--- src/rtl/interval_timer_ctrl.sv ---
// interval_timer_ctrl: one-shot/periodic interval timer control that drives
// a carry-chain counter via load/valueIn/carryIn/clkEn and watches carryOut.
module interval_timer_ctrl #(
   parameter int WIDTH          = 8,
   parameter int PRESCALE_WIDTH = 4
) (
   input  logic                      clk,
   input  logic                      nReset,
   input  logic [WIDTH-1:0]          reloadIn,
   input  logic [PRESCALE_WIDTH-1:0] prescaleIn,
   input  logic                      periodic,
   input  logic                      irqEnable,
   input  logic                      start,
   input  logic                      stop,
   input  logic                      ack,
   input  logic                      ctrCarryOut,
   output logic [WIDTH-1:0]          ctrLoad,
   output logic [WIDTH-1:0]          ctrValueIn,
   output logic                      ctrCarryIn,
   output logic                      ctrClkEn,
   output logic                      running,
   output logic                      expiredPulse,
   output logic                      expired,
   output logic                      overrun,
   output logic                      irq
);

   typedef enum logic [1:0] {
      IDLE = 2'd0,
      LOAD = 2'd1,
      RUN  = 2'd2
   } state_t;

   localparam logic [PRESCALE_WIDTH-1:0] PS_ONE = PRESCALE_WIDTH'(1);

   state_t                    state;
   state_t                    stateNext;
   logic [WIDTH-1:0]          reloadReg;
   logic [PRESCALE_WIDTH-1:0] prescaleReg;
   logic [PRESCALE_WIDTH-1:0] prescaleCnt;
   logic                      periodicReg;
   logic                      doStart;
   logic                      inLoad;
   logic                      inRun;
   logic                      tick;
   logic                      expiry;
   logic                      reloadNow;

   assign doStart = start & ~stop;
   assign inLoad  = (state == LOAD);
   assign inRun   = (state == RUN);
   assign tick    = inRun && (prescaleCnt == '0);
   assign expiry  = tick & ctrCarryOut;

   // Periodic reload rides on the expiry cycle so the next interval has no gap.
   assign reloadNow = inLoad | (expiry & periodicReg);

   always_comb begin
      stateNext = state;
      unique case (state)
         IDLE:    stateNext = IDLE;
         LOAD:    stateNext = RUN;
         RUN:     if (expiry && !periodicReg) stateNext = IDLE;
         default: stateNext = IDLE;
      endcase
      if (doStart) stateNext = LOAD;
      if (stop)    stateNext = IDLE;
   end

   always_ff @(posedge clk or negedge nReset) begin
      if (!nReset) begin
         state <= IDLE;
      end else begin
         state <= stateNext;
      end
   end

   always_ff @(posedge clk or negedge nReset) begin
      if (!nReset) begin
         reloadReg   <= '0;
         prescaleReg <= '0;
         periodicReg <= 1'b0;
      end else if (doStart) begin
         reloadReg   <= reloadIn;
         prescaleReg <= prescaleIn;
         periodicReg <= periodic;
      end
   end

   always_ff @(posedge clk or negedge nReset) begin
      if (!nReset) begin
         prescaleCnt <= '0;
      end else if (inLoad) begin
         prescaleCnt <= prescaleReg;
      end else if (inRun) begin
         if (tick) prescaleCnt <= prescaleReg;
         else      prescaleCnt <= prescaleCnt - PS_ONE;
      end
   end

   // Expiry wins over a simultaneous ack; ack alone clears both flags.
   always_ff @(posedge clk or negedge nReset) begin
      if (!nReset) begin
         expiredPulse <= 1'b0;
         expired      <= 1'b0;
         overrun      <= 1'b0;
      end else begin
         expiredPulse <= expiry;
         if (expiry) begin
            expired <= 1'b1;
            if (expired && !ack) overrun <= 1'b1;
         end else if (ack) begin
            expired <= 1'b0;
            overrun <= 1'b0;
         end
      end
   end

   assign ctrLoad    = {WIDTH{reloadNow}};
   assign ctrValueIn = -reloadReg;
   assign ctrCarryIn = tick;
   assign ctrClkEn   = inLoad | inRun;
   assign running    = inLoad | inRun;
   assign irq        = expired & irqEnable;

endmodule

--- config.mk ---
export PLATFORM = asap7
export DESIGN_NAME = interval_timer_ctrl
export DESIGN_NICKNAME = d
export VERILOG_FILES = /design/src/rtl/interval_timer_ctrl.sv
export SDC_FILE = /design/constraint.sdc
export NUM_CORES = 1
export LEC_CHECK = 0
export ABC_AREA = 1
export BUFFER_PORTS_ARGS = -buffer_cell BUFx2_ASAP7_75t_R
export CAP_MARGIN = 5
export CELL_PAD_IN_SITES_DETAIL_PLACEMENT = 0
export CELL_PAD_IN_SITES_GLOBAL_PLACEMENT = 1
export CORE_UTILIZATION = 41
export CORNER = TC
export CTS_CLUSTER_DIAMETER = 10
export DETAILED_ROUTE_END_ITERATION = 12
export PLACE_DENSITY = 0.91
export REMOVE_ABC_BUFFERS = 1
export SLEW_MARGIN = 20
export SYNTH_ARGS = -nofsm -noshare
export SYNTH_HDL_FRONTEND = slang
export SYNTH_SLANG_ARGS = --single-unit
--- constraint.sdc ---
# times in ps, capacitances in fF
create_clock -name clk -period 310 [get_ports clk]
set_clock_uncertainty 10 [all_clocks]
set_input_delay 62 -clock clk [delete_from_list [all_inputs] [get_ports clk]]
set_output_delay 62 -clock clk [all_outputs]
set_load 2 [all_outputs]
==> results.md, run 1 <==
- CTS Buf Count: 3
- PwrDens: 8280 nW/um^2
- Fin util: 0.594
- Die Y: 8.74 um
- Largest cells by area after synthesis: DFFASRHQNx1 (45%), AO21x1 (7.5%), NOR2x1 (7.5%)
- Final hold vios: 0
- Gpl congestion: 0.510
- Tmin final: 325 ps
- Post-Synthesis Cells: 128
- Final #Nets: 226
- Highest metal used: M5
- Largest net degree at the start of global routing: 28
- DRT iter0 DRCs: 27
- Initial Util: 0.429
- Yosys cell types: 27
- DR WL M3: 164 um
- Routed WL: 334 um
- Total clock sinks: 22
- Startpoint Class: flop
- DRC: 0
- Tot GR Track Use: 0.0568
- Post-route clock period utilization: 1.05
- Actual slew at the worst max-slew pin: 119 ps
- Largest fanout on the critical path: 8
- Most frequent cells in the layout: BUFx2 (32), BUFx3 (32), DFFASRHQNx1 (22), TIEHIx1 (22)
- Yosys top cell area share: 0.448
- Part of the power in registers: 0.406
- DP Cell Count: 229
- Pint: 0.136 mW
- Switching pwr: 0.0772 mW
- Yosys reg bits: 22
- Core Area: 43.4 um^2
- Post-Syn Area: 18.6 um^2
- Failing checks: setup timing
- IO buf count: 42
- Pins Over Slew Limit: 0
- WP data arrival: 253 ps
- RSZ-0062 raised after global routing: true
- Grt ovf: 0
- Leakage: 19.3 nW
- DR WL/cell: 1.33 um
- Fillers: 256
- M2 Wirelength: 118 um
- Via Count: 1,331
- Vias in the first global route: 1,364
- Logic gate share of total power: 0.434
- Worst setup margin: -14.9 ps
- Part of the Yosys area used for sequential elements: 0.448
- Die width: 8.74 um
- Finished Layout Cells: 252
- FF-to-FF Start: state[0]
- Drt first pass iters: 2
- # diodes: 0
- Peak supply drop: 0.00170 V
- Core Rows: 24
- CP endpoint kind: primary output
- Crit path kind: reg2out
- R2R Setup Slk: 63 ps
- Switching part of the total: 0.362
- R2r endpoint: prescaleCnt[0]
- CTS tree: built
- ANT nets after route: 0
- Hold slack: 9.85 ps
- Setup_tns: -123 ps
- Maximum clock rate: 3080 MHz
- Worst Path Required: 238 ps
- CTS Buffer Depth: 2
- Worst r2r path cells: 8
- Die ar.: 76.4 um^2
- CTS Hold Bufs: 0
- Yosys top cell by area: DFFASRHQNx1
- WL M4: 33 um
- Clock Latency Late Sink: 47 ps
- Rel. slew slack: 0.627
- Detailed Place HPWL: 251 um
- Max cap viols: 0
- HP Class: in2async
- Syn avg cell area: 0.146 um^2
- H-tree levels: 1
- Fraction of layout cells with a size suffix above 1: 0.485
- First-pass GRT wire length: 572 um
- Worst-path clk slew: 35 ps
- P&R area growth vs syn: 38.3%
- Synth warnings: 1
- I/O pins: 43
- Clock share of power: 0.160
- CTS root buf: BUFx2
- Vias/cell: 5.28
- Setup violations, final: 9
- Outcome: finished, violations left
[flip-flops by register name (all words and copies together), names as in the netlist]
| name | cells |
|---|---|
| reloadReg | 8 |
| prescaleCnt | 4 |
| prescaleReg | 4 |
| state | 2 |
| expired | 1 |
| expiredPulse | 1 |
| overrun | 1 |
| periodicReg | 1 |
[metrics by stage]
stage / instance area [um^2] / total power, mW / worst slack (ps)
finish: 25.8 / 0.213 / -14.9
global route: 25.8 / 0.221 / -27.4
CTS: 25.1 / 0.209 / -15.3
detailed placement: 23.3 / 0.163 / 18.1
global placement: 23.3 / 0.161 / 24.9
floorplan: 18.6 / 0.141 / 7.79
[per-layer routing]
layer / track usage / up-vias
M7: 0 / -
M6: 0 / 0
M5: 0.0224 / 0
M4: 0.0268 / 21
M3: 0.119 / 70
M2: 0.109 / 721
M1: - / 519
[worst max-delay path, stage by stage (launching register included)]
cell	delay (ps)
DFFASRHQNx1	75
NAND2x2	24
NOR2x2	16
NAND2x2	16
INVx4	9
NAND2x2	11
OAI21x1	24
BUFx3	31
[cell type report]
type | count | area (um^2) | share of cell area
well taps | 48 | 1.40 | 0.0543
tie cells | 22 | 0.962 | 0.0374
repair buffers | 64 | 5.35 | 0.208
inverters | 19 | 1.05 | 0.0407
clock buffers | 3 | 0.219 | 0.00849
flip-flops and latches | 22 | 8.34 | 0.324
multi-input cells | 74 | 8.44 | 0.328
[how the worst max path moves through the flow]
stage / from / end / slack (ps) / cells past startpoint
final: prescaleCnt[0] / ctrLoad[1] / -15 / 7
after global routing: prescaleCnt[0] / ctrLoad[1] / -27 / 7
after CTS: prescaleCnt[1] / ctrLoad[3] / -15 / 7
after detailed placement: prescaleCnt[0] / ctrLoad[3] / 18 / 7
after floorplan: state[1] / ctrLoad[0] / 8 / 7
after global placement: prescaleCnt[0] / ctrLoad[7] / 25 / 7
[synthesized netlist by cell type]
| cell | number |
|---|---|
| BUFx2 | 10 |
| NOR2x2 | 2 |
| INVx3 | 1 |
| NOR2x1 | 16 |
| OR2x2 | 2 |
| AO31x2 | 1 |
| AO21x1 | 16 |
| AND2x2 | 4 |
| INVx2 | 2 |
| INVx1 | 13 |
| AOI21x1 | 3 |
| XOR2x2 | 5 |
| NOR3x1 | 1 |
| NAND3x1 | 1 |
| OR3x1 | 1 |
| OAI21x1 | 9 |
| AO211x2 | 1 |
| AND2x4 | 1 |
| NAND2x1 | 2 |
| TIEHIx1 | 1 |
| NAND2x2 | 7 |
| INVx4 | 2 |
| BUFx3 | 2 |
| DFFASRHQNx1 | 22 |
| OA21x2 | 1 |
| AOI211x1 | 1 |
| INVx5 | 1 |
[power by group through the flow]
stage	sequential [mW]	clock (mW)	combinational, mW
floorplan	0.0899	0	0.0515
global placement	0.0908	0	0.0706
detailed placement	0.0913	0	0.0715
CTS	0.0865	0.0348	0.0879
global route	0.0872	0.0372	0.0970
finish	0.0865	0.0341	0.0927
[cell families after synthesis]
family                 Yosys count  share of synthesized area
flip-flops                      22                      0.448
buffers and inverters           31                      0.104
XOR/XNOR                         5                     0.0430
other                            1                    0.00235
AND/OR/NAND/NOR                 37                      0.213
AO/OA/AOI/OAI                   32                      0.190
[what timing repair did]
item / in CTS / in global routing
endpoints found under the setup margin: 13 / 14
pin swaps: 5 / 6
gates resized for setup: 12 / 6
setup buffers: 15 / 5
endpoints found under the hold margin: 0 / 0
cloned: 0 / 0
No activity file was read; power rests on OpenSTA's default activity.
==> inputs of run 2 (changes only) <==
Settings changed: SETUP_SLACK_MARGIN set to 20.0.
==> results.md, run 2 (same netlist as run 1, synthesis figures left out) <==
- Outcome: finished, violations left
- Failing checks: setup timing
- Final hold vios: 0 (unchanged)
- H-tree levels: 1 (unchanged)
- Total clock sinks: 22 (unchanged)
- Setup violations, final: 10 (+1)
- Largest net degree at the start of global routing: 28 (unchanged)
- Commonest non-fill, non-tap cell in the layout: BUFx3
- Crit-path cells: NAND2x2, NOR2x2, NAND2x2, INVx4, NAND2x2, OAI21x1, BUFx3
- Die width: 8.74 um (unchanged)
- Leakage: 20.0 nW (+3.7%)
- HP Class: in2async
- Grt ovf: 0 (unchanged)
- ANT nets after route: 0 (unchanged)
- CP endpoint kind: primary output
- Pins Over Slew Limit: 0 (unchanged)
- Setup_tns: -129 ps (-5.53 ps)
- Post-route total power: 0.219 mW (+2.7%)
- Worst Path Required: 238 ps (about the same)
- Area occupied by multi-input gates: 8.44 um^2 (unchanged)
- CTS root buf: BUFx2
- WP data arrival: 253 ps (about the same)
- Post-layout instance area: 26.2 um^2 (+1.5%)
- WL M4: 36 um (+9.1%)
- Routed WL: 344 um (+3.0%)
- Tot GR Track Use: 0.0587 (+0.00190)
- Largest register FFs: 8 (unchanged)
- Place WS: 18.1 ps (unchanged)
- Fin util: 0.603 (+0.00907)
- Tmin final: 325 ps (+0.545 ps)
- Most Frequent Cell on Critical Path: NAND2x2
- Clock Latency Late Sink: 47 ps (about the same)
- Worst-path clk slew: 35 ps (about the same)
- RSZ-0062 raised after global routing: true
- Max cap viols: 0 (unchanged)
- Post-route clock period utilization: 1.05 (+0.00176)
- Initial Util: 0.429 (unchanged)
- Drt first pass iters: 2 (unchanged)
- Core Rows: 24 (unchanged)
- Area after DPL: 23.3 um^2 (unchanged)
- Via Count: 1,353 (+1.7%)
- Reg with most FFs: reloadReg
- Rel. slew slack: 0.628 (+0.00116)
- Startpoint Class: flop
- Crit-path slowest cell: DFFASRHQNx1
- Most frequent cells in the layout: BUFx3 (34), BUFx2 (27), DFFASRHQNx1 (22), TIEHIx1 (22)
- First-pass GRT wire length: 588 um (+2.8%)
- PwrDens: 8380 nW/um^2 (+1.2%)
- IO buf count: 42 (unchanged)
- R2R Setup Slk: 40 ps (-23 ps)
- Detailed Place HPWL: 251 um (unchanged)
- Die ar.: 76.4 um^2 (unchanged)
- Crit path kind: reg2out
- I/O pins: 43 (unchanged)
- Vias in the first global route: 1,372 (+0.59%)
- DP Cell Count: 229 (unchanged)
- Core Area: 43.4 um^2 (unchanged)
- Worst setup margin: -15.5 ps (-0.545 ps)
- Final #Nets: 227 (+0.44%)
- CTS Buffer Depth: 2 (unchanged)
- M2 Wirelength: 115 um (-2.5%)
- Finished Layout Cells: 253 (+0.40%)
- Hold slack: 9.75 ps (-0.100 ps)
- Largest fanout on the critical path: 8 (unchanged)
- CTS tree: built
- Slowest cell delay on critical path: 75 ps (about the same)
- Biggest regs: reloadReg x8, prescaleCnt x4, prescaleReg x4
- DR WL/cell: 1.36 um (+2.6%)
- DRT iter0 DRCs: 12 (-56%)
- DR WL M3: 175 um (+6.7%)
- Peak supply drop: 0.00179 V (+5.6%)
- Vias/cell: 5.35 (+1.3%)
- Die Y: 8.74 um (unchanged)
- Fraction of layout cells with a size suffix above 1: 0.488 (+0.00251)
- P&R area growth vs syn: 40.4%
- Register area: 8.34 um^2 (unchanged)
- # diodes: 0 (unchanged)
- DRC: 0 (unchanged)
- Maximum clock rate: 3070 MHz (-0.17%)
- Gpl congestion: 0.510 (unchanged)
- Actual slew at the worst max-slew pin: 119 ps (-0.373 ps)
- CTS Buf Count: 3 (unchanged)
- Fillers: 252 (-1.6%)
## run 2: cell types whose count changed in the layout (fill, tap and decap cells not counted), sizes merged
| cell | before | now |
|---|---|---|
| BUF | 67 | 68 |
## run 2: cell type report
cell class / count / area share
multi-input combinational: 74 / 0.323
sequential: 22 / 0.319
timing repair buffer: 65 / 0.220
tap: 48 / 0.0535
inverter: 19 / 0.0401
tie: 22 / 0.0368
clock buffer: 3 / 0.00836
## run 2: timing repair
action / 4_1_cts / 5_1_grt
setup buffers: 18 / 3
hold buffers: 0 / 0
resized for setup: 20 / 7
pin swaps: 11 / 8
endpoints found under the setup margin: 16 / 16
## run 2: final timing paths
| path | end | startpoint | depth (start not counted) |
|---|---|---|---|
| min in group clk | expired | ack | 2 |
| worst max-delay path | ctrLoad[1] | prescaleCnt[0] | 7 |
| worst max register to register | prescaleCnt[2] | state[0] | 9 |
| worst min register to register | prescaleCnt[3] | prescaleReg[3] | 1 |
| max in group asynchronous | prescaleReg[2] | nReset | 1 |
| worst min-delay path | expiredPulse | nReset | 1 |
## run 2: power breakdown
group | switching [mW] | leakage [nW] | total [mW] | internal (mW)
sequential | 0.0103 | 3.68 | 0.0867 | 0.0764
clock | 0.0241 | 0.205 | 0.0343 | 0.0102
combinational | 0.0441 | 16.1 | 0.0981 | 0.0540
## run 2: layer usage
layer,up-vias,track usage,share of wire
M4,21,0.0257,0.10
M6,0,0,0
M1,521,-,-
M3,80,0.126,0.51
M7,-,0,0
M5,0,0.0224,0.049
M2,731,0.111,0.33
## run 2: worst max-delay path: cells and delay by family (launching register included)
kind	cells	cell delay, ps
buffers and inverters	2	39
AND/OR/NAND/NOR	4	67
AO/OA/AOI/OAI	1	24
flip-flops	1	75
==> inputs of run 3 (changes only) <==
Settings changed: CELL_PAD_IN_SITES_DETAIL_PLACEMENT 0 to unset, CELL_PAD_IN_SITES_GLOBAL_PLACEMENT 1 to unset, CORE_UTILIZATION 41 to 52.
Clock period 310 ps to 360 ps, I/O delays scaled along.
==> results.md, run 3 (same netlist as run 1, synthesis figures left out) <==
- Outcome: complete, no violations
- Most frequent cells in the layout: BUFx2 (37), BUFx3 (27), DFFASRHQNx1 (22), TIEHIx1 (22)
- Place WS: 46.0 ps (+27.9 ps)
- Switching pwr: 0.0701 mW (-11%)
- Cells on Worst Hold Path: 2
- Max cap viols: 0 (unchanged)
- PwrDens: 7380 nW/um^2 (-12%)
- DRC: 0 (unchanged)
- Setup_tns: 0 ps (+129 ps)
- Maximum clock rate: 2900 MHz
- Largest register FFs: 8 (unchanged)
- I/O pins: 43 (unchanged)
- Pint: 0.115 mW (-18%)
- Tot GR Track Use: 0.0710 (+0.0123)
- Register area: 8.34 um^2 (unchanged)
- Delay-heaviest family, CP: flip-flops
- Tmin final: 345 ps
- Reg with most FFs: reloadReg
- Most Frequent Cell on Critical Path: NAND2x2
- R2r endpoint: prescaleCnt[2]
- Grt ovf: 0 (unchanged)
- Crit-path slowest cell: DFFASRHQNx1
- Post-layout instance area: 25.1 um^2 (-3.9%)
- Rel. slew slack: 0.630 (+0.00220)
- Worst-path clk slew: 39 ps (+4 ps)
- # diodes: 0 (unchanged)
- Actual slew at the worst max-slew pin: 118 ps (-0.703 ps)
- Initial Util: 0.553 (+0.124)
- Crit path kind: reg2out
- Final hold vios: 0 (unchanged)
- DR WL/cell: 1.64 um (+20%)
- DP Cell Count: 221 (-3.5%)
- Fin util: 0.746 (+0.143)
- Setup violations, final: 0 (-10)
- DRT iter0 DRCs: 17 (+5)
- Via Count: 1,338 (-1.1%)
- Clock share of power: 0.178 (+0.022)
- Biggest regs: reloadReg x8, prescaleCnt x4, prescaleReg x4
- Core Area: 33.7 um^2 (-22%)
- Area after DPL: 22.9 um^2 (-1.5%)
- Hold slack: 17.7 ps (+7.92 ps)
- Post-route clock period utilization: 0.959
- Gpl congestion: 0.511 (+0.27%)
- Crit-path cells: NAND2x2, NOR2x2, NAND2x2, INVx4, NAND2x2, OAI21x1, BUFx3
- FF-to-FF Start: prescaleCnt[0]
- Area occupied by multi-input gates: 8.44 um^2 (unchanged)
- Hold path startpoint: ack
- P&R area growth vs syn: 34.9%
- Logic gate share of total power: 0.419 (-0.029)
- IO buf count: 42 (unchanged)
- WP buf/inv: 2 (unchanged)
- CTS Buffer Depth: 2 (unchanged)
- Finished Layout Cells: 244 (-3.6%)
- Peak supply drop: 0.00261 V (+46%)
- Die width: 7.99 um (-8.6%)
- Core Rows: 21 (-13%)
- Vias/cell: 5.48 (+2.5%)
- Worst r2r path cells: 7 (-2)
- Clock Latency Late Sink: 49 ps (+2 ps)
- First-pass GRT wire length: 583 um (-0.85%)
- RSZ-0062 raised after global routing: true
- Die ar.: 63.8 um^2 (-17%)
- Fraction of layout cells with a size suffix above 1: 0.475 (-0.0126)
- CTS root buf: BUFx2
- Detailed Place HPWL: 267 um (+6.7%)
- Worst Path Required: 278 ps (+40 ps)
- Part of the power in registers: 0.403 (+0.007)
- H-tree levels: 1 (unchanged)
- Routed WL: 399 um (+16%)
- Commonest non-fill, non-tap cell in the layout: BUFx2
- Total clock sinks: 22 (unchanged)
- WP data arrival: 263 ps (+10 ps)
- CTS tree: built
- Pins Over Slew Limit: 0 (unchanged)
- Startpoint Class: flop
- Worst setup margin: 14.9 ps (+30.4 ps)
- CP endpoint kind: primary output
- HP Class: in2reg
- Leakage: 18.3 nW (-8.8%)
- CTS Buf Count: 3 (unchanged)
- ANT nets after route: 0 (unchanged)
- Largest net degree at the start of global routing: 28 (unchanged)
- Post-route total power: 0.185 mW (-15%)
- Die Y: 7.99 um (-8.6%)
- Drt first pass iters: 2 (unchanged)
- Switching part of the total: 0.378 (+0.0197)
- Worst hold endpoint: expired
- Vias in the first global route: 1,312 (-4.4%)
- Largest fanout on the critical path: 8 (unchanged)
- Final #Nets: 223 (-1.8%)
- Fillers: 156 (-38%)
- R2R Setup Slk: 109 ps (+69 ps)
- Slowest cell delay on critical path: 78 ps (+3 ps)
==> run 3: power groups by stage <==
stage | registers [mW] | clock network [mW] | logic, mW
6_report | 0.0748 | 0.0330 | 0.0777
5_1_grt | 0.0753 | 0.0361 | 0.0807
4_1_cts | 0.0746 | 0.0331 | 0.0728
3_5_place_dp | 0.0786 | 0 | 0.0615
3_3_place_gp | 0.0782 | 0 | 0.0602
2_1_floorplan | 0.0774 | 0 | 0.0444
==> run 3: final cells by class <==
class                      count  area share
inverter                      19      0.0412
sequential                    22       0.332
clock buffer                   3     0.00870
clock inverter                 1     0.00290
multi-input combinational     74       0.336
tap                           42      0.0487
timing repair buffer          61       0.193
tie                           22      0.0383
==> run 3: worst max-delay path by stage <==
stage | startpoint | end | slack (ps) | depth (start not counted)
2_1_floorplan | state[1] | ctrLoad[0] | 48 | 7
6_report | prescaleCnt[0] | ctrLoad[3] | 15 | 7
3_3_place_gp | state[1] | ctrLoad[0] | 51 | 8
4_1_cts | prescaleCnt[1] | ctrLoad[3] | 20 | 7
3_5_place_dp | state[1] | ctrLoad[4] | 46 | 8
5_1_grt | prescaleCnt[2] | ctrLoad[4] | 6 | 7
==> run 3: routing by layer <==
layer  share of wire  vias up  track usage  wire length [um]
M7                 0        -            0                 0
M6                 0        0            0                 0
M5             0.090        0       0.0544                36
M4             0.070       39       0.0177                28
M3              0.56       98        0.151               222
M2              0.28      687        0.126               112
M1                 -      514            -                 -
==> run 3: what timing repair did <==
item | CTS | global route
pin swaps | 4 | 4
hold buffers | 0 | 0
endpoints found under the setup margin | 10 | 10
resized for setup | 8 | 1
setup buffers | 14 | 5
==> run 3: worst register-to-register path: stages, from the launching register on <==
cell	delay, ps
DFFASRHQNx1	78
NAND2x2	25
NOR2x2	18
BUFx3	21
BUFx3	18
AOI21x1	27
NOR2x1	21
OAI21x1	15
